Note: the PDK is modified. The flow below ran on ASAP7 with modified .lib files, in which the cells' delays, pin capacitances and power were randomly rescaled. The results are therefore not those of the original ASAP7. The other PDK files (.lef, .gds, wire RC) are unchanged.

<file path="src/rtl/alu_pkg.sv">
// Shared definitions for the ALU controller: data/field widths, opcode and
// FSM state encodings, instruction layout and opcode classification helpers.
package alu_pkg;

  localparam int DATA_W  = 8;
  localparam int OPC_W   = 4;
  localparam int REG_W   = 3;
  localparam int INSTR_W = OPC_W + 2 * REG_W;

  typedef enum logic [OPC_W-1:0] {
    OP_ADD  = 4'b0000,
    OP_SHL  = 4'b0001,
    OP_SHR  = 4'b0010,
    OP_SUB  = 4'b0011,
    OP_AND  = 4'b0100,
    OP_OR   = 4'b0101,
    OP_ADDI = 4'b0110,
    OP_MOV  = 4'b0111,
    OP_BNE  = 4'b1000,
    OP_BEQ  = 4'b1001,
    OP_MOVI = 4'b1010,
    OP_CMP  = 4'b1101,
    OP_NOP  = 4'b1111
  } opcode_e;

  typedef enum logic [1:0] {
    ST_IDLE = 2'd0,
    ST_EXEC = 2'd1,
    ST_WB   = 2'd2
  } ctrl_state_e;

  // [9:6] opcode, [5:3] rd, [2:0] rs or imm3
  typedef struct packed {
    logic [OPC_W-1:0] opcode;
    logic [REG_W-1:0] rd;
    logic [REG_W-1:0] rs;
  } instr_t;

  // 1011, 1100 and 1110 have no defined behaviour
  function automatic logic op_is_legal(input logic [OPC_W-1:0] op);
    logic legal;
    case (op)
      4'b1011, 4'b1100, 4'b1110: legal = 1'b0;
      default:                   legal = 1'b1;
    endcase
    return legal;
  endfunction

  // Opcodes whose result lands in R[rd]
  function automatic logic op_writes(input logic [OPC_W-1:0] op);
    return (op <= 4'b0111) || (op == OP_MOVI);
  endfunction

  // Writers plus CMP refresh the zero/parity/equal flags
  function automatic logic op_sets_flags(input logic [OPC_W-1:0] op);
    return op_writes(op) || (op == OP_CMP);
  endfunction

  // Only the shifts consume and produce the carry
  function automatic logic op_is_shift(input logic [OPC_W-1:0] op);
    return (op == OP_SHL) || (op == OP_SHR);
  endfunction

  function automatic logic op_is_branch(input logic [OPC_W-1:0] op);
    return (op == OP_BEQ) || (op == OP_BNE);
  endfunction

endpackage

</file>
<file path="src/rtl/alu_ctrl_if.sv">
// Instruction handshake plus ALU drive/response bundle for alu_ctrl.
// master: instruction issuer and ALU side; slave: the controller.
interface alu_ctrl_if;
  import alu_pkg::*;

  logic               instr_valid;
  logic [INSTR_W-1:0] instr;
  logic               instr_ready;

  logic [OPC_W-1:0]   alu_cmd;
  logic [DATA_W-1:0]  alu_inA;
  logic [DATA_W-1:0]  alu_inB;
  logic               alu_sc_i;

  logic [DATA_W-1:0]  alu_rslt;
  logic               alu_sc_o;
  logic               alu_pari;
  logic               alu_zero;
  logic               alu_equal;

  modport master (
    output instr_valid, instr,
    output alu_rslt, alu_sc_o, alu_pari, alu_zero, alu_equal,
    input  instr_ready,
    input  alu_cmd, alu_inA, alu_inB, alu_sc_i
  );

  modport slave (
    input  instr_valid, instr,
    input  alu_rslt, alu_sc_o, alu_pari, alu_zero, alu_equal,
    output instr_ready,
    output alu_cmd, alu_inA, alu_inB, alu_sc_i
  );

endinterface

</file>
<file path="src/rtl/alu_ctrl_reg_file.sv">
// reg_file: NREGS x DATA_W register file, async reset, one write port, two
// operand read ports and a debug tap. Reads are combinational; addresses at
// or beyond NREGS read as zero and are never written.
module reg_file #(
  parameter int NREGS  = 8,
  parameter int DATA_W = 8,
  parameter int ADDR_W = 3
) (
  input  logic              clk,
  input  logic              rst_n,
  input  logic              we,
  input  logic [ADDR_W-1:0] waddr,
  input  logic [DATA_W-1:0] wdata,
  input  logic [ADDR_W-1:0] raddr_a,
  input  logic [ADDR_W-1:0] raddr_b,
  input  logic [ADDR_W-1:0] dbg_addr,
  output logic [DATA_W-1:0] rdata_a,
  output logic [DATA_W-1:0] rdata_b,
  output logic [DATA_W-1:0] dbg_data
);

  localparam int IDX_W = (NREGS > 1) ? $clog2(NREGS) : 1;

  logic [DATA_W-1:0] mem [NREGS];

  generate
    for (genvar gi = 0; gi < NREGS; gi++) begin : g_reg
      localparam logic [ADDR_W-1:0] MY_ADDR = ADDR_W'(gi);
      logic [DATA_W-1:0] q_reg;

      // One storage register per entry, loaded when addressed by the write port
      always_ff @(posedge clk or negedge rst_n) begin
        if (!rst_n) begin
          q_reg <= '0;
        end else if (we && (waddr == MY_ADDR)) begin
          q_reg <= wdata;
        end
      end

      assign mem[gi] = q_reg;
    end
  endgenerate

  assign rdata_a  = (int'(raddr_a)  < NREGS) ? mem[raddr_a[IDX_W-1:0]]  : '0;
  assign rdata_b  = (int'(raddr_b)  < NREGS) ? mem[raddr_b[IDX_W-1:0]]  : '0;
  assign dbg_data = (int'(dbg_addr) < NREGS) ? mem[dbg_addr[IDX_W-1:0]] : '0;

endmodule

</file>
<file path="src/rtl/alu_ctrl.sv">
// alu_ctrl: three-state (IDLE/EXEC/WB) sequencer around an external
// combinational ALU. Latches one instruction, drives the ALU in EXEC,
// captures its response, then writes back and updates flags in WB.
// Optional build macro ALU_CTRL_TRAP_EN: illegal opcodes raise a sticky trap
// that blocks further instructions until reset; without it they act as NOP.
module alu_ctrl
  import alu_pkg::*;
#(
  parameter int NREGS = 8
) (
  input  logic              clk,
  input  logic              rst_n,
  alu_ctrl_if.slave         bus,
  output logic              done,
  output logic              br_valid,
  output logic              br_taken,
  output logic              eq_flag,
  output logic              zero_flag,
  output logic              pari_flag,
  output logic              carry_flag,
  input  logic [REG_W-1:0]  dbg_addr,
  output logic [DATA_W-1:0] dbg_data,
  output logic              trap
);

  ctrl_state_e state_reg, state_next;
  instr_t      instr_reg;

  // ALU response held from the end of EXEC so WB never sees a live ALU
  logic [DATA_W-1:0] rslt_reg;
  logic              sc_reg, pari_reg, zero_reg, equal_reg;

  logic eq_flag_reg, zero_flag_reg, pari_flag_reg, carry_flag_reg;
  logic trap_reg;

  logic [DATA_W-1:0] rd_data, rs_data, imm_ext;
  logic              wr_en, accept;
  logic              instr_ready_c;
  logic [OPC_W-1:0]  alu_cmd_c;
  logic [DATA_W-1:0] alu_ina_c, alu_inb_c;
  logic              alu_sci_c;

  assign imm_ext = {{(DATA_W-REG_W){1'b0}}, instr_reg.rs};
  assign accept  = (state_reg == ST_IDLE) && bus.instr_valid && instr_ready_c;

  reg_file #(
    .NREGS  (NREGS),
    .DATA_W (DATA_W),
    .ADDR_W (REG_W)
  ) u_reg_file (
    .clk      (clk),
    .rst_n    (rst_n),
    .we       (wr_en),
    .waddr    (instr_reg.rd),
    .wdata    (rslt_reg),
    .raddr_a  (instr_reg.rd),
    .raddr_b  (instr_reg.rs),
    .dbg_addr (dbg_addr),
    .rdata_a  (rd_data),
    .rdata_b  (rs_data),
    .dbg_data (dbg_data)
  );

  // FSM state register
  always_ff @(posedge clk or negedge rst_n) begin
    if (!rst_n) begin
      state_reg <= ST_IDLE;
    end else begin
      state_reg <= state_next;
    end
  end

  // Next state, ALU drive, write enable and completion/branch pulses
  always_comb begin
    state_next    = state_reg;
    instr_ready_c = 1'b0;
    alu_cmd_c     = OP_NOP;
    alu_ina_c     = '0;
    alu_inb_c     = '0;
    alu_sci_c     = 1'b0;
    wr_en         = 1'b0;
    done          = 1'b0;
    br_valid      = 1'b0;
    br_taken      = 1'b0;
    case (state_reg)
      ST_IDLE: begin
        instr_ready_c = !trap_reg;
        if (bus.instr_valid && instr_ready_c) begin
          state_next = ST_EXEC;
        end
      end
      ST_EXEC: begin
        alu_cmd_c = instr_reg.opcode;
        alu_ina_c = rd_data;
        alu_inb_c = rs_data;
        case (instr_reg.opcode)
          OP_MOV:  alu_ina_c = rs_data;
          OP_ADDI: alu_inb_c = imm_ext;
          OP_MOVI: begin
            alu_ina_c = imm_ext;
            alu_inb_c = '0;
          end
          default: ;
        endcase
        if (op_is_shift(instr_reg.opcode)) begin
          alu_sci_c = carry_flag_reg;
        end
        state_next = ST_WB;
      end
      ST_WB: begin
        done  = 1'b1;
        wr_en = op_writes(instr_reg.opcode);
        if (op_is_branch(instr_reg.opcode)) begin
          br_valid = 1'b1;
          br_taken = (instr_reg.opcode == OP_BEQ) ? equal_reg : !equal_reg;
        end
        state_next = ST_IDLE;
      end
      default: state_next = ST_IDLE;
    endcase
  end

  // Latch the instruction on the handshake so the issuer may change it afterwards
  always_ff @(posedge clk or negedge rst_n) begin
    if (!rst_n) begin
      instr_reg <= '0;
    end else if (accept) begin
      instr_reg <= bus.instr;
    end
  end

  // Capture the combinational ALU response at the end of EXEC
  always_ff @(posedge clk or negedge rst_n) begin
    if (!rst_n) begin
      rslt_reg  <= '0;
      sc_reg    <= 1'b0;
      pari_reg  <= 1'b0;
      zero_reg  <= 1'b0;
      equal_reg <= 1'b0;
    end else if (state_reg == ST_EXEC) begin
      rslt_reg  <= bus.alu_rslt;
      sc_reg    <= bus.alu_sc_o;
      pari_reg  <= bus.alu_pari;
      zero_reg  <= bus.alu_zero;
      equal_reg <= bus.alu_equal;
    end
  end

  // Status flags follow the captured response at the end of WB
  always_ff @(posedge clk or negedge rst_n) begin
    if (!rst_n) begin
      eq_flag_reg    <= 1'b0;
      zero_flag_reg  <= 1'b0;
      pari_flag_reg  <= 1'b0;
      carry_flag_reg <= 1'b0;
    end else if (state_reg == ST_WB) begin
      if (op_sets_flags(instr_reg.opcode)) begin
        eq_flag_reg   <= equal_reg;
        zero_flag_reg <= zero_reg;
        pari_flag_reg <= pari_reg;
      end
      if (op_is_shift(instr_reg.opcode)) begin
        carry_flag_reg <= sc_reg;
      end
    end
  end

`ifdef ALU_CTRL_TRAP_EN
  // Sticky trap, raised entering WB of an illegal opcode, cleared only by reset
  always_ff @(posedge clk or negedge rst_n) begin
    if (!rst_n) begin
      trap_reg <= 1'b0;
    end else if ((state_reg == ST_EXEC) && !op_is_legal(instr_reg.opcode)) begin
      trap_reg <= 1'b1;
    end
  end
`else
  assign trap_reg = 1'b0;
`endif

  assign bus.instr_ready = instr_ready_c;
  assign bus.alu_cmd     = alu_cmd_c;
  assign bus.alu_inA     = alu_ina_c;
  assign bus.alu_inB     = alu_inb_c;
  assign bus.alu_sc_i    = alu_sci_c;

  assign eq_flag    = eq_flag_reg;
  assign zero_flag  = zero_flag_reg;
  assign pari_flag  = pari_flag_reg;
  assign carry_flag = carry_flag_reg;
  assign trap       = trap_reg;

endmodule

</file>
<file path="src/flat_wrapper.sv">
// flat-port wrapper written by rule: the top's interface ports become plain ports
module alu_ctrl_flat import alu_pkg::*;
#(
  parameter int NREGS = 8
)
  (clk, rst_n, done, br_valid, br_taken, eq_flag, zero_flag, pari_flag, carry_flag, dbg_addr, dbg_data, trap, bus_instr_valid, bus_instr, bus_alu_rslt, bus_alu_sc_o, bus_alu_pari, bus_alu_zero, bus_alu_equal, bus_instr_ready, bus_alu_cmd, bus_alu_inA, bus_alu_inB, bus_alu_sc_i);
  alu_ctrl_if bus_i ();
  input  logic clk;
  input  logic rst_n;
  output logic done;
  output logic br_valid;
  output logic br_taken;
  output logic eq_flag;
  output logic zero_flag;
  output logic pari_flag;
  output logic carry_flag;
  input  logic [REG_W-1:0] dbg_addr;
  output logic [DATA_W-1:0] dbg_data;
  output logic trap;
  input wire logic [$bits(bus_i.instr_valid)-1:0] bus_instr_valid;
  input wire logic [$bits(bus_i.instr)-1:0] bus_instr;
  input wire logic [$bits(bus_i.alu_rslt)-1:0] bus_alu_rslt;
  input wire logic [$bits(bus_i.alu_sc_o)-1:0] bus_alu_sc_o;
  input wire logic [$bits(bus_i.alu_pari)-1:0] bus_alu_pari;
  input wire logic [$bits(bus_i.alu_zero)-1:0] bus_alu_zero;
  input wire logic [$bits(bus_i.alu_equal)-1:0] bus_alu_equal;
  output wire logic [$bits(bus_i.instr_ready)-1:0] bus_instr_ready;
  output wire logic [$bits(bus_i.alu_cmd)-1:0] bus_alu_cmd;
  output wire logic [$bits(bus_i.alu_inA)-1:0] bus_alu_inA;
  output wire logic [$bits(bus_i.alu_inB)-1:0] bus_alu_inB;
  output wire logic [$bits(bus_i.alu_sc_i)-1:0] bus_alu_sc_i;
  assign bus_i.instr_valid = bus_instr_valid;
  assign bus_i.instr = bus_instr;
  assign bus_i.alu_rslt = bus_alu_rslt;
  assign bus_i.alu_sc_o = bus_alu_sc_o;
  assign bus_i.alu_pari = bus_alu_pari;
  assign bus_i.alu_zero = bus_alu_zero;
  assign bus_i.alu_equal = bus_alu_equal;
  assign bus_instr_ready = bus_i.instr_ready;
  assign bus_alu_cmd = bus_i.alu_cmd;
  assign bus_alu_inA = bus_i.alu_inA;
  assign bus_alu_inB = bus_i.alu_inB;
  assign bus_alu_sc_i = bus_i.alu_sc_i;
  alu_ctrl #(.NREGS(NREGS)) u_core (.clk(clk), .rst_n(rst_n), .bus(bus_i), .done(done), .br_valid(br_valid), .br_taken(br_taken), .eq_flag(eq_flag), .zero_flag(zero_flag), .pari_flag(pari_flag), .carry_flag(carry_flag), .dbg_addr(dbg_addr), .dbg_data(dbg_data), .trap(trap));
endmodule
</file>
<file path="config.mk">
export PLATFORM = asap7
export DESIGN_NAME = alu_ctrl_flat
export DESIGN_NICKNAME = d
export VERILOG_FILES = /design/src/rtl/alu_pkg.sv /design/src/rtl/alu_ctrl_if.sv /design/src/rtl/alu_ctrl_reg_file.sv /design/src/rtl/alu_ctrl.sv /design/src/flat_wrapper.sv
export SDC_FILE = /design/constraint.sdc
export NUM_CORES = 1
export LEC_CHECK = 0
export BC_NLDM_LIB_FILES = /design/modified/asap7sc7p5t_AO_RVT_FF_nldm_211120.lib /design/modified/asap7sc7p5t_INVBUF_RVT_FF_nldm_220122.lib /design/modified/asap7sc7p5t_OA_RVT_FF_nldm_211120.lib /design/modified/asap7sc7p5t_SIMPLE_RVT_FF_nldm_211120.lib /design/modified/asap7sc7p5t_SEQ_RVT_FF_nldm_220123.lib
export BUFFER_PORTS_ARGS = -buffer_cell BUFx3_ASAP7_75t_R
export CAP_MARGIN = 20
export CORE_MARGIN = 0.75
export CORE_UTILIZATION = 40
export CORNER = BC
export DETAILED_ROUTE_END_ITERATION = 6
export PLACE_DENSITY = 0.69
export SYNTH_ARGS = -nofsm -noshare
export SYNTH_HDL_FRONTEND = slang
export SYNTH_HIERARCHICAL = 1
export SYNTH_MINIMUM_KEEP_SIZE = 0
export SYNTH_SLANG_ARGS = --single-unit
</file>
<file path="constraint.sdc">
# times in ps, capacitances in fF
create_clock -name clk -period 277 [get_ports clk]
set_clock_uncertainty 5 [all_clocks]
set_input_delay 27.7 -clock clk [delete_from_list [all_inputs] [get_ports clk]]
set_output_delay 27.7 -clock clk [all_outputs]
set_load 2 [all_outputs]
</file>
<file path="asap7_excerpts/config.mk">
# Some lines of asap7/config.mk
# A value set with ?= is a default, which the design's own settings replace.
export DONT_USE_CELLS          = *x1p*_ASAP7* *xp*_ASAP7*
export DONT_USE_CELLS          += SDF* ICG*
export IO_PLACER_H             ?= M4
export IO_PLACER_V             ?= M5
export MIN_ROUTING_LAYER       ?= M2
export MIN_CLK_ROUTING_LAYER   ?= M4
export MAX_ROUTING_LAYER       ?= M7
</file>
<file path="asap7_excerpts/tech.lef">
# Some lines of asap7/lef/asap7_tech_1x_201209.lef
LAYER M1
  TYPE ROUTING ;
  DIRECTION VERTICAL ;
  PITCH 0.036 ;
  WIDTH 0.018 ;
END M1
LAYER M2
  TYPE ROUTING ;
  DIRECTION HORIZONTAL ;
  WIDTH 0.018 ;
  PITCH 0.045 0.036 ;
END M2
LAYER M3
  TYPE ROUTING ;
  DIRECTION VERTICAL ;
  PITCH 0.036 ;
  WIDTH 0.018 ;
END M3
LAYER M4
  TYPE ROUTING ;
  DIRECTION HORIZONTAL ;
  PITCH 0.048 ;
  WIDTH 0.024 ;
END M4
LAYER M5
  TYPE ROUTING ;
  DIRECTION VERTICAL ;
  PITCH 0.048 ;
  WIDTH 0.024 ;
END M5
LAYER M6
  TYPE ROUTING ;
  DIRECTION HORIZONTAL ;
  PITCH 0.064 ;
  WIDTH 0.032 ;
END M6
LAYER M7
  TYPE ROUTING ;
  DIRECTION VERTICAL ;
  PITCH 0.064 ;
  WIDTH 0.032 ;
  TYPE ROUTING ;
  DIRECTION VERTICAL ;
END M7
# Some lines of asap7/lef/asap7sc7p5t_28_R_1x_220121a.lef
SITE asap7sc7p5t
  CLASS CORE ;
  SIZE 0.054 BY 0.270 ;
END asap7sc7p5t
</file>
<file path="asap7_excerpts/setRC.tcl">
# Some lines of asap7/setRC.tcl
# kohm/um and fF/um, for estimates until the routed wires are extracted.
set_layer_rc -layer M2 -resistance 4.62311E-02 -capacitance 1.84542E-01
set_layer_rc -layer M3 -resistance 3.63251E-02 -capacitance 1.53955E-01
set_layer_rc -layer M4 -resistance 2.03083E-02 -capacitance 1.89434E-01
set_layer_rc -layer M5 -resistance 1.93005E-02 -capacitance 1.71593E-01
set_layer_rc -layer M6 -resistance 1.18619E-02 -capacitance 1.76146E-01
set_layer_rc -layer M7 -resistance 1.25311E-02 -capacitance 1.47030E-01
set_wire_rc -signal -resistance 3.23151E-02 -capacitance 1.73323E-01
set_wire_rc -clock -resistance 5.13971E-02 -capacitance 1.44549E-01
</file>
<file path="asap7_excerpts/modified/cells.lib">
/* Modified .lib (not the original ASAP7 values) */
/* Excerpt of the modified library that the flow read. It holds, for a selection of cell families,
   the type with the most total area after synthesis of run 1. It also covers part of the worst
   setup path after synthesis of run 1. Delay tables are given for some arcs of that path, cut to
   the rows and columns near its slews and loads. The other tables are samples, cut to their first
   index points. Units and nominal conditions, the same in each file, are given once. Everything
   else is left out. */
/* /design/modified/asap7sc7p5t_AO_RVT_FF_nldm_211120.lib (modified) */
library (asap7sc7p5t_AO_RVT_FF_nldm_211120) {
  delay_model : table_lookup;
  capacitive_load_unit (1,ff);
  leakage_power_unit : "1pW";
  time_unit : "1ps";
  voltage_unit : "1V";
  nom_voltage : 0.77;
  lu_table_template (delay_template_7x7_x1) {
    variable_1 : input_net_transition;
    variable_2 : total_output_net_capacitance;
  }
  cell (AO21x1_ASAP7_75t_R) {
    area : 0.08748;
    leakage_power () {
      value : 76.274;
    }
    pin (Y) {
      direction : output;
      function : "(A1 * A2) + (B)";
      timing () {
        related_pin : "A1";
        timing_sense : positive_unate;
        timing_type : combinational;
        cell_rise (delay_template_7x7_x1) {
          index_1 ("5, 10, 20");
          index_2 ("0.72, 1.44");
          values ( \
            "11.3211, 13.4096", \
            "12.1272, 14.2191", \
            "13.4618, 15.592" \
          );
        }
      }
    }
    pin (A1) {
      direction : input;
      capacitance : 0.626208;
      rise_capacitance : 0.626208;
      fall_capacitance : 0.617713;
    }
    pin (A2) {
      direction : input;
      capacitance : 0.640515;
      rise_capacitance : 0.640515;
      fall_capacitance : 0.640341;
    }
    pin (B) {
      direction : input;
      capacitance : 0.640808;
      rise_capacitance : 0.633086;
      fall_capacitance : 0.640808;
    }
  }
}
/* /design/modified/asap7sc7p5t_INVBUF_RVT_FF_nldm_220122.lib (modified) */
library (asap7sc7p5t_INVBUF_RVT_FF_nldm_211120) {
  lu_table_template (delay_template_7x7_x1) {
    variable_1 : input_net_transition;
    variable_2 : total_output_net_capacitance;
  }
  cell (BUFx6f_ASAP7_75t_R) {
    area : 0.1458;
    leakage_power () {
      value : 263.539;
    }
    pin (Y) {
      direction : output;
      function : "A";
      timing () {
        related_pin : "A";
        timing_sense : positive_unate;
        timing_type : combinational;
        cell_fall (delay_template_7x7_x1) {
          index_1 ("5, 10, 20, 40, 80");
          index_2 ("5.76, 11.52");
          values ( \
            "16.8821, 20.3628", \
            "19.0298, 22.5362", \
            "22.9676, 26.4097", \
            "28.6893, 32.291", \
            "36.7453, 40.6188" \
          );
        }
      }
    }
    pin (A) {
      direction : input;
      capacitance : 1.67978;
      rise_capacitance : 1.67978;
      fall_capacitance : 1.67532;
    }
  }
  cell (INVx1_ASAP7_75t_R) {
    area : 0.04374;
    leakage_power () {
      value : 37.5086;
    }
    pin (Y) {
      direction : output;
      function : "!A";
      timing () {
        related_pin : "A";
        timing_sense : negative_unate;
        timing_type : combinational;
        cell_rise (delay_template_7x7_x1) {
          index_1 ("5, 10, 20");
          index_2 ("2.88, 5.76, 11.52");
          values ( \
            "12.1418, 20.5337, 37.3082", \
            "13.9729, 22.4085, 39.1491", \
            "17.8425, 26.2825, 42.97" \
          );
        }
      }
    }
    pin (A) {
      direction : input;
      capacitance : 0.936691;
      rise_capacitance : 0.936639;
      fall_capacitance : 0.936691;
    }
  }
}
/* /design/modified/asap7sc7p5t_OA_RVT_FF_nldm_211120.lib (modified) */
library (asap7sc7p5t_OA_RVT_FF_nldm_211120) {
  lu_table_template (delay_template_7x7_x1) {
    variable_1 : input_net_transition;
    variable_2 : total_output_net_capacitance;
  }
  power_lut_template (power_template_7x7_x1) {
    variable_1 : input_transition_time;
    variable_2 : total_output_net_capacitance;
  }
  cell (OA211x2_ASAP7_75t_R) {
    area : 0.11664;
    leakage_power () {
      value : 99.9817;
    }
    pin (Y) {
      direction : output;
      function : "(A1 * B * C) + (A2 * B * C)";
      internal_power () {
        related_pin : "C";
        when : "(!A1 * A2 * B)";
        rise_power (power_template_7x7_x1) {
          index_1 ("5, 10, 20");
          index_2 ("1.44, 2.88, 5.76");
          values ( \
            "0.454717, 0.466605, 0.484901", \
            "0.450501, 0.461986, 0.48044", \
            "0.445267, 0.454969, 0.460628" \
          );
        }
      }
    }
    pin (A1) {
      direction : input;
      capacitance : 0.741397;
      rise_capacitance : 0.735195;
      fall_capacitance : 0.741397;
    }
    pin (A2) {
      direction : input;
      capacitance : 0.781474;
      rise_capacitance : 0.780992;
      fall_capacitance : 0.781474;
    }
    pin (B) {
      direction : input;
      capacitance : 0.598713;
      rise_capacitance : 0.598713;
      fall_capacitance : 0.589499;
    }
    pin (C) {
      direction : input;
      capacitance : 0.612748;
      rise_capacitance : 0.612748;
      fall_capacitance : 0.601625;
    }
  }
  cell (OA21x2_ASAP7_75t_R) {
    area : 0.10206;
    pin (Y) {
      direction : output;
      function : "(A1 * B) + (A2 * B)";
      timing () {
        related_pin : "A2";
        timing_sense : positive_unate;
        timing_type : combinational;
        cell_rise (delay_template_7x7_x1) {
          index_1 ("20, 40");
          index_2 ("5.76, 11.52");
          values ( \
            "27.5303, 35.8735", \
            "31.5878, 40.0676" \
          );
        }
      }
    }
    pin (A1) {
      direction : input;
      capacitance : 0.847149;
      rise_capacitance : 0.835864;
      fall_capacitance : 0.847149;
    }
    pin (A2) {
      direction : input;
      capacitance : 0.888431;
      rise_capacitance : 0.888431;
      fall_capacitance : 0.888337;
    }
    pin (B) {
      direction : input;
      capacitance : 0.87176;
      rise_capacitance : 0.87176;
      fall_capacitance : 0.862075;
    }
  }
}
/* /design/modified/asap7sc7p5t_SIMPLE_RVT_FF_nldm_211120.lib (modified) */
library (asap7sc7p5t_SIMPLE_RVT_FF_nldm_250407) {
  lu_table_template (delay_template_7x7) {
    variable_1 : input_net_transition;
    variable_2 : total_output_net_capacitance;
  }
  power_lut_template (power_template_7x7) {
    variable_1 : input_transition_time;
    variable_2 : total_output_net_capacitance;
  }
  cell (AND3x1_ASAP7_75t_R) {
    area : 0.08748;
    cell_leakage_power : 102.527;
    leakage_power () {
      value : 102.527;
    }
    pin (Y) {
      direction : output;
      function : "(A * B * C)";
    }
    pin (A) {
      direction : input;
      capacitance : 0.712121;
      rise_capacitance : 0.71114;
      fall_capacitance : 0.712121;
    }
    pin (B) {
      direction : input;
      capacitance : 0.667567;
      rise_capacitance : 0.667567;
      fall_capacitance : 0.655391;
    }
    pin (C) {
      direction : input;
      capacitance : 0.703505;
      rise_capacitance : 0.703505;
      fall_capacitance : 0.690491;
    }
  }
  cell (AND4x1_ASAP7_75t_R) {
    area : 0.10206;
    pin (Y) {
      direction : output;
      function : "(A * B * C * D)";
      timing () {
        related_pin : "A";
        timing_sense : positive_unate;
        timing_type : combinational;
        cell_rise (delay_template_7x7) {
          index_1 ("20, 40");
          index_2 ("0.72, 1.44, 2.88");
          values ( \
            "38.9591, 43.8683, 52.1049", \
            "45.4299, 50.4318, 58.9073" \
          );
        }
      }
    }
    pin (A) {
      direction : input;
      capacitance : 0.716773;
      rise_capacitance : 0.715463;
      fall_capacitance : 0.716773;
    }
    pin (B) {
      direction : input;
      capacitance : 0.669106;
      rise_capacitance : 0.669106;
      fall_capacitance : 0.657614;
    }
    pin (C) {
      direction : input;
      capacitance : 0.667201;
      rise_capacitance : 0.667201;
      fall_capacitance : 0.654689;
    }
    pin (D) {
      direction : input;
      capacitance : 0.686761;
      rise_capacitance : 0.686761;
      fall_capacitance : 0.673454;
    }
  }
  cell (NAND2x1_ASAP7_75t_R) {
    area : 0.08748;
    cell_leakage_power : 62.0694;
    leakage_power () {
      value : 62.0694;
    }
    pin (Y) {
      direction : output;
      function : "(!A) + (!B)";
      timing () {
        related_pin : "B";
        timing_sense : negative_unate;
        timing_type : combinational;
        cell_rise (delay_template_7x7) {
          index_1 ("10, 20");
          index_2 ("0.72, 1.44");
          values ( \
            "9.75484, 12.3955", \
            "12.5578, 16.05" \
          );
        }
      }
      internal_power () {
        related_pin : "B";
        rise_power (power_template_7x7) {
          index_1 ("5, 10, 20");
          index_2 ("0.72, 1.44, 2.88");
          values ( \
            "0.416977, 0.455891, 0.491496", \
            "0.380308, 0.414069, 0.453339", \
            "0.367344, 0.387541, 0.414638" \
          );
        }
      }
    }
    pin (A) {
      direction : input;
      capacitance : 1.21925;
      rise_capacitance : 1.21925;
      fall_capacitance : 1.1812;
    }
    pin (B) {
      direction : input;
      capacitance : 1.22102;
      rise_capacitance : 1.2192;
      fall_capacitance : 1.22102;
    }
  }
  cell (NOR2x1_ASAP7_75t_R) {
    area : 0.08748;
    cell_leakage_power : 36.2396;
    leakage_power () {
      value : 36.2396;
    }
    pin (Y) {
      direction : output;
      function : "(!A * !B)";
      timing () {
        related_pin : "A";
        timing_sense : negative_unate;
        timing_type : combinational;
        cell_rise (delay_template_7x7) {
          index_1 ("5, 10");
          index_2 ("0.72, 1.44, 2.88");
          values ( \
            "9.81613, 12.5491, 17.8944", \
            "11.5793, 14.3995, 19.7716" \
          );
        }
      }
    }
    pin (A) {
      direction : input;
      capacitance : 1.18749;
      rise_capacitance : 1.1475;
      fall_capacitance : 1.18749;
    }
    pin (B) {
      direction : input;
      capacitance : 1.20357;
      rise_capacitance : 1.20357;
      fall_capacitance : 1.20143;
    }
  }
  cell (OR4x1_ASAP7_75t_R) {
    area : 0.10206;
    cell_leakage_power : 62.8269;
    leakage_power () {
      value : 62.8269;
    }
    pin (Y) {
      direction : output;
      function : "(A) + (B) + (C) + (D)";
    }
    pin (A) {
      direction : input;
      capacitance : 0.7489;
      rise_capacitance : 0.7489;
      fall_capacitance : 0.747133;
    }
    pin (B) {
      direction : input;
      capacitance : 0.699555;
      rise_capacitance : 0.686444;
      fall_capacitance : 0.699555;
    }
    pin (C) {
      direction : input;
      capacitance : 0.698061;
      rise_capacitance : 0.683619;
      fall_capacitance : 0.698061;
    }
    pin (D) {
      direction : input;
      capacitance : 0.718705;
      rise_capacitance : 0.703004;
      fall_capacitance : 0.718705;
    }
  }
  cell (OR4x2_ASAP7_75t_R) {
    area : 0.11664;
    pin (Y) {
      direction : output;
      function : "(A) + (B) + (C) + (D)";
      timing () {
        related_pin : "D";
        timing_sense : positive_unate;
        timing_type : combinational;
        cell_fall (delay_template_7x7) {
          index_1 ("5, 10");
          index_2 ("1.44, 2.88, 5.76");
          values ( \
            "41.0855, 45.3479, 52.1659", \
            "42.1349, 46.396, 53.2082" \
          );
        }
      }
    }
    pin (A) {
      direction : input;
      capacitance : 0.748926;
      rise_capacitance : 0.748926;
      fall_capacitance : 0.747618;
    }
    pin (B) {
      direction : input;
      capacitance : 0.699926;
      rise_capacitance : 0.686591;
      fall_capacitance : 0.699926;
    }
    pin (C) {
      direction : input;
      capacitance : 0.697319;
      rise_capacitance : 0.683415;
      fall_capacitance : 0.697319;
    }
    pin (D) {
      direction : input;
      capacitance : 0.717875;
      rise_capacitance : 0.702255;
      fall_capacitance : 0.717875;
    }
  }
  cell (TIEHIx1_ASAP7_75t_R) {
    area : 0.04374;
    cell_leakage_power : 1.08971;
    leakage_power () {
      value : 1.08971;
    }
    pin (H) {
      direction : output;
      function : "1";
    }
  }
  cell (XNOR2x1_ASAP7_75t_R) {
    area : 0.17496;
    cell_leakage_power : 110.6;
    leakage_power () {
      value : 110.6;
    }
    pin (Y) {
      direction : output;
      function : "(A * B) + (!A * !B)";
      timing () {
        related_pin : "A";
        timing_sense : non_unate;
        timing_type : combinational;
        cell_rise (delay_template_7x7) {
          index_1 ("5, 10");
          index_2 ("0.72, 1.44, 2.88");
          values ( \
            "12.0838, 15.3127, 21.5173", \
            "14.6399, 17.8079, 24.0075" \
          );
        }
      }
    }
    pin (A) {
      direction : input;
      capacitance : 2.32008;
      rise_capacitance : 2.25848;
      fall_capacitance : 2.32008;
    }
    pin (B) {
      direction : input;
      capacitance : 2.34495;
      rise_capacitance : 2.32523;
      fall_capacitance : 2.34495;
    }
  }
}
/* /design/modified/asap7sc7p5t_SEQ_RVT_FF_nldm_220123.lib (modified) */
library (asap7sc7p5t_SEQ_RVT_FF_nldm_220123) {
  lu_table_template (delay_template_7x7) {
    variable_1 : input_net_transition;
    variable_2 : total_output_net_capacitance;
  }
  power_lut_template (passive_power_template_7x1) {
    variable_1 : input_transition_time;
  }
  cell (DFFASRHQNx1_ASAP7_75t_R) {
    area : 0.37908;
    leakage_power () {
      value : 299.353;
    }
    pin (QN) {
      direction : output;
      function : "IQN";
      timing () {
        related_pin : "CLK";
        timing_sense : non_unate;
        timing_type : rising_edge;
        cell_fall (delay_template_7x7) {
          index_1 ("5, 10");
          index_2 ("0.72, 1.44, 2.88");
          values ( \
            "36.8876, 40.8451, 47.2242", \
            "38.4351, 42.3977, 48.7774" \
          );
        }
      }
    }
    pin (CLK) {
      direction : input;
      capacitance : 0.477994;
      rise_capacitance : 0.477994;
      fall_capacitance : 0.47781;
      internal_power () {
        when : "(!D * !RESETN * !SETN * !QN)";
        rise_power (passive_power_template_7x1) {
          index_1 ("5, 10");
          values ( \
            "0.49506, 0.487897" \
          );
        }
      }
    }
    pin (D) {
      direction : input;
      capacitance : 0.592258;
      rise_capacitance : 0.592258;
      fall_capacitance : 0.589485;
    }
    pin (RESETN) {
      direction : input;
      capacitance : 0.762764;
      rise_capacitance : 0.762764;
      fall_capacitance : 0.760288;
    }
    pin (SETN) {
      direction : input;
      capacitance : 1.10624;
      rise_capacitance : 1.104;
      fall_capacitance : 1.10624;
    }
    ff (IQN,IQNN) {
      clear : "!SETN";
      clocked_on : "CLK";
      next_state : "!D";
      preset : "!RESETN";
    }
  }
}
</file>
Results with the modified .lib:
The excerpt's cells in the synthesized netlist of run 1
{"cell_type": "DFFASRHQNx1", "count": 92, "area_um2": 34.875}
{"cell_type": "OA211x2", "count": 96, "area_um2": 11.197}
{"cell_type": "NAND2x1", "count": 114, "area_um2": 9.973}
{"cell_type": "NOR2x1", "count": 81, "area_um2": 7.086}
{"cell_type": "AO21x1", "count": 65, "area_um2": 5.686}
{"cell_type": "BUFx6f", "count": 19, "area_um2": 2.770}
{"cell_type": "OR4x1", "count": 27, "area_um2": 2.756}
{"cell_type": "INVx1", "count": 56, "area_um2": 2.449}
{"cell_type": "OA21x2", "count": 24, "area_um2": 2.449}
{"cell_type": "AND3x1", "count": 14, "area_um2": 1.225}
{"cell_type": "OR4x2", "count": 2, "area_um2": 0.233}
{"cell_type": "AND4x1", "count": 2, "area_um2": 0.204}
{"cell_type": "XNOR2x1", "count": 1, "area_um2": 0.175}
{"cell_type": "TIEHIx1", "count": 2, "area_um2": 0.087}
{"cell_type": "other types (21)", "count": 83, "area_um2": 9.390}
{"cell_type": "all cells", "count": 678, "area_um2": 90.556}

Cell delays on the worst setup path before layout of run 1
No wires, ideal clock.
{"block": "synth_path_start", "path_kind": "reg-to-reg", "launch_clock_arrival_ps": 0.0}
{"cell_type": "DFFASRHQNx1", "arc": "CLK->QN", "edges": "rise->fall", "input_slew_ps": 0.0, "fanout": 1, "load_fF": 1.68, "arc_delay_ps": 40.3}
{"cell_type": "BUFx6f", "arc": "A->Y", "edges": "fall->fall", "input_slew_ps": 20.5, "fanout": 9, "load_fF": 8.63, "arc_delay_ps": 24.8}
{"cell_type": "INVx1", "arc": "A->Y", "edges": "fall->rise", "input_slew_ps": 14.0, "fanout": 5, "load_fF": 3.67, "arc_delay_ps": 17.9}
{"cell_type": "AND4x1", "arc": "A->Y", "edges": "rise->rise", "input_slew_ps": 27.3, "fanout": 4, "load_fF": 2.22, "arc_delay_ps": 50.8}
{"cell_type": "OA21x2", "arc": "A2->Y", "edges": "rise->rise", "input_slew_ps": 33.3, "fanout": 7, "load_fF": 5.89, "arc_delay_ps": 30.4}
{"cell_type": "INVx2", "arc": "A->Y", "edges": "rise->fall", "input_slew_ps": 23.0, "fanout": 2, "load_fF": 1.44, "arc_delay_ps": 8.1}
{"cell_type": "OR4x2", "arc": "D->Y", "edges": "fall->fall", "input_slew_ps": 9.6, "fanout": 1, "load_fF": 1.68, "arc_delay_ps": 42.7}
{"cell_type": "BUFx6f", "arc": "A->Y", "edges": "fall->fall", "input_slew_ps": 17.2, "fanout": 7, "load_fF": 10.60, "arc_delay_ps": 24.8}
{"cell_type": "BUFx12f", "arc": "A->Y", "edges": "fall->fall", "input_slew_ps": 16.0, "fanout": 10, "load_fF": 9.55, "arc_delay_ps": 21.4}
{"cell_type": "NAND2x1", "arc": "B->Y", "edges": "fall->rise", "input_slew_ps": 10.9, "fanout": 1, "load_fF": 0.87, "arc_delay_ps": 10.6}
{"cell_type": "OA21x2", "arc": "B->Y", "edges": "rise->rise", "input_slew_ps": 21.4, "fanout": 1, "load_fF": 0.59, "arc_delay_ps": 18.5}
{"block": "synth_path_end", "arrival_time_ps": 290.2, "required_ps": 257.1, "slack_ps": -33.1}

Results with the modified .lib:
==> flow_summary.rst, run 1 <==
.. list-table::
   :header-rows: 1

   * - Metric
     - Value
   * - CP endpoint kind
     - output port
   * - Largest net degree at the start of global routing
     - 43
   * - Achievable frequency
     - 2810 MHz
   * - Wire length per cell after detailed routing
     - 2.27 um
   * - Clk network pwr share
     - 0.086
   * - Portion of the post-synthesis area used by sequential elements
     - 0.385
   * - Max VDD drop
     - 8.09 mV
   * - Top cells by area, synth
     - DFFASRHQNx1_ASAP7_75t_R, OA211x2_ASAP7_75t_R, NAND2x1_ASAP7_75t_R, NOR2x1_ASAP7_75t_R, AO21x1_ASAP7_75t_R
   * - Footprint of the multi-input gates
     - 49.2 um2
   * - Global-route wire length before repair
     - 3560 um
   * - Yosys warnings
     - 34
   * - Switch Pwr
     - 1.24 mW
   * - Library cell used as clock root buffer
     - BUFx4_ASAP7_75t_R
   * - Total iterations of the first detailed-routing run
     - 4
   * - Number of top-level pins
     - 66
   * - Final Hold Violating Endpoints
     - 0
   * - Area of the mapped netlist
     - 90.6 um2
   * - Vias in the first global route
     - 6782
   * - Synth area leader
     - DFFASRHQNx1_ASAP7_75t_R
   * - Power density of the placed cells
     - 31800 mW/mm2
   * - Slew headroom
     - 0.651
   * - Final std cells w/o fill
     - 1065
   * - Sum of overflow across all layers after global routing
     - 0
   * - Slack of the worst reg-to-reg path
     - -25 ps
   * - Internal portion of total power
     - 2.47 mW
   * - Routability congestion estimate
     - 0.597
   * - Net count of the finished layout
     - 978
   * - Count of nets left with antenna violations after detail routing
     - 0
   * - Count of cells along the worst register-to-register path
     - 8
   * - Critical path fanouts, max
     - 6
   * - Reg-to-reg critical path endpoint
     - u_core/u_reg_file/g_reg[3].q_reg[2]
   * - Type of the worst setup path
     - flip-flop to output port
   * - Half-perimeter wire length after placement
     - 1650 um
   * - PnR worst setup slack
     - -78.9 ps
   * - Worst endpoint required time
     - 244 ps
   * - Antenna diode instance count
     - 0
   * - Unrepaired setup endpoints after global routing
     - yes
   * - Minimum hold slack
     - 4.77 ps
   * - Sequential share of power
     - 0.375
   * - M4 Track Usage GR
     - 0.0186
   * - Max-cap violation count
     - 0
   * - Die area
     - 274 um2
   * - Remaining routing DRC violations
     - 0
   * - Detailed router's first-iteration violation count
     - 203
   * - Global router's overall resource usage
     - 0.102
   * - Ratio of routed vias to standard cells
     - 7.11
   * - Number of distinct library cells after synthesis
     - 35
   * - Number of buffers added by the clock tree synthesis step
     - 9
   * - Total placed cells including tap cells
     - 955
   * - Area of the core
     - 223 um2
   * - Routed length on M2
     - 870 um
   * - CP Capture Point
     - bus_alu_inA[1]
   * - Post-layout utilization of the core
     - 0.524
   * - Core Rows
     - 55
   * - Maximum number of buffers from clock root to sink
     - 2
   * - Number of pins exceeding their max-slew limit in the final report
     - 0
   * - Number of flip-flops in the largest register
     - 64
   * - Class of the most critical hold timing path
     - primary input to asynchronous set/reset pin
   * - Worst-Margin Slew
     - 112 ps
   * - Fin crit share
     - 1.28
   * - Gate Count Post-Synth
     - 678
   * - P_leak
     - 75.6 nW
   * - M2 track demand over resource in global routing
     - 0.232
   * - Layout-stage area growth over the synthesis result
     - 29.0%
   * - Switch share
     - 0.335
   * - Clock tree from TritonCTS
     - done
   * - Count of filler cells inserted in the layout
     - 1180
   * - # setup viols final
     - 76
   * - Die Ht
     - 16.5 um
   * - Most utilized layer in the global route result
     - M2
   * - FF+latch count, synth
     - 92
   * - Initial standard-cell utilization of the core
     - 0.406
   * - Combinational Power Share
     - 0.539
   * - Failing checks
     - setup timing
   * - Fraction of final layout cells with drive strength greater than 1
     - 0.472
   * - Sinks on Clock Net
     - 92
   * - Fraction of synthesized cell area taken by the top area cell type
     - 0.385
   * - Outcome
     - complete, but fails checks
   * - Setup crit start
     - u_core/instr_reg[4]
   * - Combined flip-flop and latch cell area
     - 34.9 um2
   * - Buffers added on ports
     - 64
   * - Length of routed M3 wiring
     - 1280 um
   * - GR M3 Demand/Resource
     - 0.218
   * - Final WL
     - 2420 um
   * - M4 routed wirelength
     - 202 um
   * - Launch point of the worst reg-to-reg path
     - u_core/instr_reg[7]
   * - CP Launch Type
     - flip-flop
   * - Synthesized area per cell
     - 0.134 um2
   * - Via total after detailed routing
     - 7577
   * - Clock transition at the registers of the reported paths
     - 27 ps
   * - Clk Latency, worst-skew pair
     - 67 ps
   * - H-Tree Depth
     - 3
   * - Period minus WS final
     - 356 ps
   * - X dimension of the die
     - 16.5 um
   * - Data arrival time of the worst path
     - 323 ps
## timing repair
action                                  CTS  global route
cloned                                    5             4
setup buffers                            15             3
hold buffers                             69             0
endpoints found under the setup margin   33            86
resized for setup                        38            44
endpoints found under the hold margin    40             0
pin swaps                                25            20
## worst min-delay path by stage
stage                               start                                  end  slack, ps  depth (start not counted)
final                               rst_n  u_core/u_reg_file/g_reg[7].q_reg[5]          5                          4
after CTS                 bus_instr_valid                  u_core/state_reg[0]          6                          3
after floorplan                     rst_n                    u_core/carry_flag          6                          0
after global routing                rst_n  u_core/u_reg_file/g_reg[7].q_reg[5]          5                          4
after detailed placement            rst_n  u_core/u_reg_file/g_reg[6].q_reg[5]         35                          1
after global placement              rst_n  u_core/u_reg_file/g_reg[3].q_reg[0]         34                          1
## critical path, cell delays in order, from the launching register on
cell	delay, ps
DFFASRHQNx1_ASAP7_75t_R	52
INVx2_ASAP7_75t_R	14
BUFx6f_ASAP7_75t_R	22
AND2x4_ASAP7_75t_R	32
OA211x2_ASAP7_75t_R	33
OR4x1_ASAP7_75t_R	39
AND3x1_ASAP7_75t_R	25
OA21x2_ASAP7_75t_R	19
BUFx3_ASAP7_75t_R	18
## cell usage in the layout, fill, tap and decap left out, types with 27 or more instances in the layout
cell                     instances
OA211x2_ASAP7_75t_R             96
NOR2x2_ASAP7_75t_R              28
BUFx3_ASAP7_75t_R              103
NAND2x1_ASAP7_75t_R             98
AO21x1_ASAP7_75t_R              65
NOR2x1_ASAP7_75t_R              53
OR4x1_ASAP7_75t_R               27
BUFx2_ASAP7_75t_R               74
BUFx6f_ASAP7_75t_R              40
TIEHIx1_ASAP7_75t_R             92
DFFASRHQNx1_ASAP7_75t_R         92
INVx1_ASAP7_75t_R               46
## synth_stat cells, drive strengths merged
library cell,count
AND2,12
AND3,15
AND4,7
AND5,2
AO21,72
AO22,3
AO32,5
AOI21,3
BUF,49
DFFASRHQN,92
INV,62
NAND2,114
NOR2,81
OA21,24
OA211,96
OAI21,1
OR3,5
OR4,29
TIEHI,2
TIELO,1
XNOR2,2
XOR2,1
## cell families (layout without fill, tap and decap cells)
logic type	after synthesis	count (layout)	share of synthesized area
other	3	93	0.00145
and+or+nand+nor	265	265	0.267
buffers and inverters	111	298	0.103
DFF	92	92	0.385
xor gates and xnor gates	3	3	0.00564
AOI/OAI and AO/OA	204	204	0.237
## per-layer routing
metal / share of wire / up-vias
M7: 0 / -
M6: 0 / 0
M5: 0.026 / 0
M4: 0.084 / 80
M3: 0.53 / 468
M2: 0.36 / 4247
M1: - / 2782
## final cells by class
cell class	count	share of cell area
clock buffers	11	0.00948
clock inverters	5	0.00287
inverters	62	0.0260
multi-input cells	472	0.421
flip-flops and latches	92	0.298
well taps	110	0.0274
tie cells	93	0.0348
repair buffers	220	0.180
## power by group through the flow
stage          combinational [mW]  sequential (mW)  clock (mW)
2_1_floorplan                1.47             1.35           0
6_report                     2.00             1.40       0.319
3_3_place_gp                 1.75             1.38           0
4_1_cts                      1.93             1.37       0.320
3_5_place_dp                 1.76             1.38           0
5_1_grt                      2.06             1.41       0.336
## stage by stage
step	setup TNS (ps)	cell area [um2]	power (mW)	worst slack (ps)
after floorplan	-357	95.2	2.82	-21.1
after global placement	-191	104	3.14	-14.7
after detailed placement	-199	104	3.14	-15.7
after CTS	-1587	114	3.62	-79.8
after global routing	-2634	117	3.80	-88.1
final	-2020	117	3.72	-78.9
Note: power is estimated with default switching activity, not from simulation.
==> run 2: changes to the inputs <==
--- a/config.mk
+++ b/config.mk
@@ -8,11 +8,13 @@
 export BC_NLDM_LIB_FILES = /design/modified/asap7sc7p5t_AO_RVT_FF_nldm_211120.lib /design/modified/asap7sc7p5t_INVBUF_RVT_FF_nldm_220122.lib /design/modified/asap7sc7p5t_OA_RVT_FF_nldm_211120.lib /design/modified/asap7sc7p5t_SIMPLE_RVT_FF_nldm_211120.lib /design/modified/asap7sc7p5t_SEQ_RVT_FF_nldm_220123.lib
 export BUFFER_PORTS_ARGS = -buffer_cell BUFx3_ASAP7_75t_R
 export CAP_MARGIN = 20
+export CELL_PAD_IN_SITES_DETAIL_PLACEMENT = 1
+export CELL_PAD_IN_SITES_GLOBAL_PLACEMENT = 1
 export CORE_MARGIN = 0.75
 export CORE_UTILIZATION = 40
 export CORNER = BC
 export DETAILED_ROUTE_END_ITERATION = 6
-export PLACE_DENSITY = 0.69
+export PLACE_DENSITY = 0.8
 export SYNTH_ARGS = -nofsm -noshare
 export SYNTH_HDL_FRONTEND = slang
 export SYNTH_HIERARCHICAL = 1
Results with the modified .lib:
==> run 2 against run 1 <==
The flow still finishes with violations (setup timing); clock power rose by 4%; critical path depth did not move; first-iteration DRC count shrank 8.9%; wire length up 12%; core utilization grew 0.52 points; largest cell class unchanged; global-route usage increased by 1.1 points; flip-flop and latch count did not move; critical endpoint is now bus_alu_inB[4]; sequential share of layout area is 0.29 points lower; highest routed layer unchanged.
==> flow_summary.rst, run 2 (synthesis gave the netlist of run 1 again) <==
.. list-table::
   :header-rows: 1

   * - Metric
     - Value
   * - Outcome
     - complete, but fails checks
   * - Failing checks
     - setup timing
   * - Clk Latency, worst-skew pair
     - 69 ps (+2 ps)
   * - GR M3 Demand/Resource
     - 0.255 (+0.0366)
   * - Count of nets left with antenna violations after detail routing
     - 0 (unchanged)
   * - Power density of the placed cells
     - 32400 mW/mm2 (+1.9%)
   * - Fraction of final layout cells with drive strength greater than 1
     - 0.483 (+0.0109)
   * - Final WL
     - 2720 um (+12%)
   * - M2 track demand over resource in global routing
     - 0.240 (+0.00832)
   * - Unrepaired setup endpoints after global routing
     - yes
   * - Post-layout utilization of the core
     - 0.529 (+0.00517)
   * - Leading cell type in the layout, fill and taps excluded
     - BUFx3_ASAP7_75t_R
   * - Worst-path cell chain
     - INVx2 > BUFx24 > BUFx12f > NAND2x2 > OA211x2 > OR4x1 > AND3x1 > BUFx3
   * - H-Tree Depth
     - 3 (unchanged)
   * - X dimension of the die
     - 16.5 um (unchanged)
   * - Number of buffers added by the clock tree synthesis step
     - 9 (unchanged)
   * - Die Ht
     - 16.5 um (unchanged)
   * - DP Area
     - 105 um2 (+0.50%)
   * - Critical path fanouts, max
     - 18 (+12)
   * - Total iterations of the first detailed-routing run
     - 4 (unchanged)
   * - CP Launch Type
     - flip-flop
   * - Net count of the finished layout
     - 975 (-0.31%)
   * - Vias in the first global route
     - 7092 (+4.6%)
   * - CP endpoint kind
     - output port
   * - Achievable frequency
     - 2750 MHz (-2.3%)
   * - Worst slack at placement
     - -15.1 ps (+0.616 ps)
   * - Antenna diode instance count
     - 0 (unchanged)
   * - Buffers added on ports
     - 64 (unchanged)
   * - # setup viols final
     - 83 (+9.2%)
   * - Remaining routing DRC violations
     - 0 (unchanged)
   * - Fin crit share
     - 1.31 (+0.0297)
   * - Final Hold Violating Endpoints
     - 0 (unchanged)
   * - Top library cells by usage in the layout, fill and taps aside
     - BUFx3_ASAP7_75t_R, NAND2x1_ASAP7_75t_R, OA211x2_ASAP7_75t_R
   * - Type of the worst setup path
     - flip-flop to output port
   * - Largest net degree at the start of global routing
     - 40 (-7.0%)
   * - Library cell used as clock root buffer
     - BUFx4_ASAP7_75t_R
   * - Core Rows
     - 55 (unchanged)
   * - Worst-Margin Slew
     - 166 ps (+54.1 ps)
   * - Layout-stage area growth over the synthesis result
     - 30.3%
   * - Half-perimeter wire length after placement
     - 1820 um (+10%)
   * - Maximum number of buffers from clock root to sink
     - 2 (unchanged)
   * - Ratio of routed vias to standard cells
     - 7.29 (+2.4%)
   * - CP max stage cell
     - DFFASRHQNx1_ASAP7_75t_R
   * - Number of flip-flops in the largest register
     - 64 (unchanged)
   * - Routability congestion estimate
     - 0.607 (+1.7%)
   * - Initial standard-cell utilization of the core
     - 0.406 (unchanged)
   * - Data arrival time of the worst path
     - 331 ps (+8 ps)
   * - Number of top-level pins
     - 66 (unchanged)
   * - Global-route wire length before repair
     - 3860 um (+8.3%)
   * - M4 Track Usage GR
     - 0.0155 (-0.00311)
   * - Max-cap violation count
     - 0 (unchanged)
   * - Sinks on Clock Net
     - 92 (unchanged)
   * - Class of the most critical hold timing path
     - primary input to flip-flop
   * - Buffers & Inverters on Critical Path
     - 4 (+1)
   * - Global router's overall resource usage
     - 0.113 (+0.0106)
   * - Wire length per cell after detailed routing
     - 2.56 um (+13%)
   * - Setup TNS after final layout
     - -3172 ps (-1152 ps)
   * - Detailed router's first-iteration violation count
     - 185 (-8.9%)
   * - Max VDD drop
     - 7.51 mV (-7.2%)
   * - P_leak
     - 76.7 nW (+1.5%)
   * - Kind of cell with the highest combined delay on the critical path
     - buffers and inverters
   * - Layout Cell Area excl Fill
     - 118 um2 (+0.99%)
   * - Via total after detailed routing
     - 7739 (+2.1%)
   * - Slew headroom
     - 0.482 (-0.169)
   * - Number of pins exceeding their max-slew limit in the final report
     - 0 (unchanged)
   * - Sum of overflow across all layers after global routing
     - 0 (unchanged)
   * - Most utilized layer in the global route result
     - M3
   * - Clock transition at the registers of the reported paths
     - 29 ps (+2 ps)
   * - Worst endpoint required time
     - 244 ps (about the same)
   * - Area of the core
     - 223 um2 (unchanged)
   * - Count of filler cells inserted in the layout
     - 1550 (+31%)
   * - Die area
     - 274 um2 (unchanged)
   * - CP peak stage delay
     - 54 ps (+2 ps)
   * - Period minus WS final
     - 364 ps (+8.22 ps)
   * - PnR worst setup slack
     - -87.1 ps (-8.22 ps)
   * - Clock tree from TritonCTS
     - done
==> run 2: cell types whose count changed in the layout (fill, tap and decap cells not counted), sizes merged <==
cell	delta
BUF	-5
INV	+2
==> run 2: what timing repair did <==
| action | in CTS | in global routing |
|---|---|---|
| hold endpoints to repair | 61 | 0 |
| pin swaps | 20 | 16 |
| setup endpoints to repair | 56 | 88 |
| cloned | 3 | 4 |
| setup buffers | 10 | 7 |
| gates resized for setup | 39 | 47 |
| hold buffers | 69 | 0 |
==> run 2: per-layer routing <==
metal  vias up  routed length, um
M1        2777                  -
M2        4393                919
M3         478               1480
M4          91                210
M5           0                107
M6           0                  0
M7           -                  0
==> run 2: final timing paths <==
path | startpoint | endpoint | slack [ps] | cells after the start
setup reg to reg | u_core/instr_reg[7] | u_core/u_reg_file/g_reg[1].q_reg[4] | -40 | 9
max in group asynchronous | rst_n | u_core/u_reg_file/g_reg[1].q_reg[6] | 183 | 4
hold / removal | bus_instr_valid | u_core/state_reg[0] | 7 | 3
min in group asynchronous | rst_n | u_core/u_reg_file/g_reg[7].q_reg[3] | 16 | 4
setup / recovery | u_core/imm_ext[0] | bus_alu_inB[4] | -87 | 8
hold reg to reg | u_core/eq_flag | u_core/eq_flag | 36 | 1
==> run 2: worst min-delay path: cells and delay by family <==
family | cells | cell delay, ps
and+or+nand+nor | 1 | 20
buffers and inverters | 2 | 42
==> run 2: report_power, final <==
part	total, mW	internal (mW)	switching (mW)	leakage, nW
Combinational	2.07	1.30	0.771	59.6
Sequential	1.42	1.08	0.342	15.9
Clock	0.332	0.133	0.199	1.12
Total	3.83	2.52	1.31	76.7
==> run 2: per-stage QoR <==
step / instances / total power [mW] / hold slack [ps]
global placement: 953 / 3.18 / 35.1
global route: 1062 / 3.90 / 4.79
detailed placement: 953 / 3.20 / 35.5
finish: 1062 / 3.83 / 7.43
CTS: 1051 / 3.69 / 3.95
floorplan: 768 / 2.82 / 5.63
==> run 2: final cells by class <==
type,count,area (um2),share of cell area
clock buffer,9,0.919,0.00778
clock inverter,7,0.539,0.00457
inverter,62,2.99,0.0253
multi-input combinational,472,49.9,0.423
sequential,92,34.9,0.296
tap,110,3.21,0.0272
tie,93,4.07,0.0345
timing repair buffer,217,21.5,0.182
==> run 3: changes to the inputs <==
--- a/config.mk
+++ b/config.mk
@@ -10,11 +10,13 @@
 export CAP_MARGIN = 20
 export CELL_PAD_IN_SITES_DETAIL_PLACEMENT = 1
 export CELL_PAD_IN_SITES_GLOBAL_PLACEMENT = 1
-export CORE_MARGIN = 0.75
+export CORE_MARGIN = 1
 export CORE_UTILIZATION = 40
 export CORNER = BC
+export CTS_CLUSTER_DIAMETER = 8
 export DETAILED_ROUTE_END_ITERATION = 6
 export PLACE_DENSITY = 0.8
+export SETUP_SLACK_MARGIN = 5.0
 export SYNTH_ARGS = -nofsm -noshare
 export SYNTH_HDL_FRONTEND = slang
 export SYNTH_HIERARCHICAL = 1
Results with the modified .lib:
==> run 3 against run 2 <==
The flow still finishes with violations (setup timing); sequential share of layout area is 0.39 points lower; flip-flop and latch count stayed put; worst hold slack worse by 0.95 ps; critical path type unchanged; largest power group unchanged.
==> flow_summary.rst, run 3 (synthesis gave the netlist of run 1 again) <==
.. list-table::
   :header-rows: 1

   * - Metric
     - Value
   * - Outcome
     - complete, but fails checks
   * - Failing checks
     - setup timing
   * - Clk Latency, worst-skew pair
     - 70 ps (about the same)
   * - X dimension of the die
     - 17.0 um (+3.0%)
   * - Remaining routing DRC violations
     - 0 (unchanged)
   * - Footprint of the multi-input gates
     - 49.9 um2 (unchanged)
   * - Leading cell type in the layout, fill and taps excluded
     - BUFx3_ASAP7_75t_R
   * - Buffers added on ports
     - 64 (unchanged)
   * - Period minus WS final
     - 363 ps (-1.32 ps)
   * - Final WL
     - 2720 um (+0.26%)
   * - Fraction of final layout cells with drive strength greater than 1
     - 0.491 (+0.00749)
   * - Clock tree from TritonCTS
     - done
   * - Detailed router's first-iteration violation count
     - 132 (-29%)
   * - Number of flip-flops in the largest register
     - 64 (unchanged)
   * - CP endpoint kind
     - output port
   * - Data arrival time of the worst path
     - 330 ps (about the same)
   * - Slack of the worst reg-to-reg path
     - -43 ps (-3 ps)
   * - M4 routed wirelength
     - 212 um (+0.95%)
   * - Initial standard-cell utilization of the core
     - 0.406 (unchanged)
   * - CP peak stage delay
     - 55 ps (about the same)
   * - Slew headroom
     - 0.532 (+0.0499)
   * - Global router's overall resource usage
     - 0.113 (about the same)
   * - Library cell used as clock root buffer
     - BUFx4_ASAP7_75t_R
   * - Core Rows
     - 55 (unchanged)
   * - Class of the most critical hold timing path
     - primary input to flip-flop
   * - Vias in the first global route
     - 7235 (+2.0%)
   * - Layout-stage area growth over the synthesis result
     - 32.1%
   * - Antenna diode instance count
     - 0 (unchanged)
   * - Number of top-level pins
     - 66 (unchanged)
   * - Max VDD drop
     - 7.04 mV (-6.3%)
   * - Power density of the placed cells
     - 32600 mW/mm2 (+0.39%)
   * - Worst-Margin Slew
     - 150 ps (-16.0 ps)
   * - Number of buffers added by the clock tree synthesis step
     - 9 (unchanged)
   * - Half-perimeter wire length after placement
     - 1830 um (+0.18%)
   * - Setup TNS after final layout
     - -3250 ps (-78.5 ps)
   * - Combined flip-flop and latch cell area
     - 34.9 um2 (unchanged)
   * - Wire length per cell after detailed routing
     - 2.53 um (-1.0%)
   * - Area of the core
     - 223 um2 (unchanged)
   * - Length of routed M3 wiring
     - 1520 um (+2.6%)
   * - Unrepaired setup endpoints after global routing
     - yes
   * - Worst-path cell chain
     - INVx2 > BUFx12f > NAND2x1 > OA211x2 > OR4x1 > AND2x2 > OA21x2 > BUFx3
   * - Type of the worst setup path
     - flip-flop to output port
   * - # setup viols final
     - 88 (+6.0%)
   * - H-Tree Depth
     - 3 (unchanged)
   * - Sinks on Clock Net
     - 92 (unchanged)
   * - Max-cap violation count
     - 0 (unchanged)
   * - Die Ht
     - 17.0 um (+3.0%)
   * - Count of nets left with antenna violations after detail routing
     - 0 (unchanged)
   * - Largest net degree at the start of global routing
     - 35 (-13%)
   * - Routed length on M2
     - 904 um (-1.6%)
   * - Via total after detailed routing
     - 7660 (-1.0%)
   * - Final Hold Violating Endpoints
     - 0 (unchanged)
   * - Post-layout utilization of the core
     - 0.536 (+0.00713)
   * - Clock transition at the registers of the reported paths
     - 30 ps (about the same)
   * - Top library cells by usage in the layout, fill and taps aside
     - BUFx3_ASAP7_75t_R, OA211x2_ASAP7_75t_R, NAND2x1_ASAP7_75t_R
   * - Routability congestion estimate
     - 0.619 (+1.9%)
   * - CP Launch Type
     - flip-flop
   * - Worst endpoint required time
     - 244 ps (about the same)
   * - Maximum number of buffers from clock root to sink
     - 2 (unchanged)
   * - Ratio of routed vias to standard cells
     - 7.12 (-2.3%)
   * - Die area
     - 291 um2 (+6.1%)
   * - Fin crit share
     - 1.31 (-0.00476)
   * - Sum of overflow across all layers after global routing
     - 0 (unchanged)
   * - Net count of the finished layout
     - 989 (+1.4%)
   * - CP max stage cell
     - DFFASRHQNx1_ASAP7_75t_R
   * - P_leak
     - 78.3 nW (+2.1%)
   * - Achievable frequency
     - 2760 MHz (+0.36%)
   * - Total iterations of the first detailed-routing run
     - 4 (unchanged)
   * - Count of filler cells inserted in the layout
     - 1565 (+0.97%)
   * - Number of pins exceeding their max-slew limit in the final report
     - 0 (unchanged)
   * - PnR worst setup slack
     - -85.8 ps (+1.32 ps)
   * - Global-route wire length before repair
     - 3970 um (+2.8%)
   * - Critical path fanouts, max
     - 23 (+5)
run 3: cell types whose count changed in the layout (fill, tap and decap cells not counted), sizes merged:
cell / change
BUF: +14
run 3: path summary, 6_finish.rpt:
kind,start,endpoint,depth (start not counted)
worst max-delay path,u_core/imm_ext[0],bus_alu_inB[2],8
worst min-delay path,bus_instr_valid,u_core/state_reg[0],3
worst max register to register,u_core/instr_reg[7],u_core/u_reg_file/g_reg[2].q_reg[3],9
worst min register to register,u_core/zero_flag,u_core/zero_flag,1
max in group asynchronous,rst_n,u_core/u_reg_file/g_reg[5].q_reg[7],4
min in group asynchronous,rst_n,u_core/u_reg_file/g_reg[0].q_reg[3],4
run 3: cell type report:
| type | count | area share |
|---|---|---|
| well taps | 110 | 0.0268 |
| clock inverters | 7 | 0.00500 |
| inverters | 62 | 0.0251 |
| repair buffers | 231 | 0.192 |
| clock buffers | 9 | 0.00768 |
| tie cells | 93 | 0.0340 |
| flip-flops and latches | 92 | 0.292 |
| multi-input cells | 472 | 0.417 |
run 3: metrics by stage:
stage | hold WS [ps] | area (um2) | instances | total power [mW] | worst slack (ps)
after floorplan | 5.63 | 95.9 | 768 | 2.84 | -21.0
after global placement | 35.0 | 105 | 959 | 3.18 | -9.10
after detailed placement | 35.2 | 105 | 959 | 3.20 | -11.0
after CTS | 0.952 | 116 | 1062 | 3.75 | -83.4
after global routing | 3.96 | 120 | 1076 | 3.98 | -96.1
final | 6.48 | 120 | 1076 | 3.89 | -85.8
run 3: repair_timing:
item,4_1_cts,5_1_grt
endpoints found under the setup margin,66,92
gates resized for setup,65,38
cloned,5,3
setup buffers,14,10
endpoints found under the hold margin,56,3
pin swaps,24,28
hold buffers,68,1
run 3: metal layers:
layer | part of all wire | GRT usage | up-vias
M5 | 0.033 | 0.0295 | 0
M2 | 0.33 | 0.227 | 4338
M1 | - | - | 2805
M6 | 0 | 0 | 0
M3 | 0.56 | 0.258 | 431
M7 | 0 | 0 | -
M4 | 0.078 | 0.0289 | 86
run 3: where the power goes:
part | switching, mW | internal, mW
registers | 0.333 | 1.08
clock network | 0.206 | 0.138
logic | 0.789 | 1.35
total | 1.33 | 2.56
run 3: worst max-delay path: cells and delay by family (launching register included):
family | cells | cell delay [ps]
flops | 1 | 55
simple gates | 3 | 81
compound gates | 2 | 49
buf+inv | 3 | 71
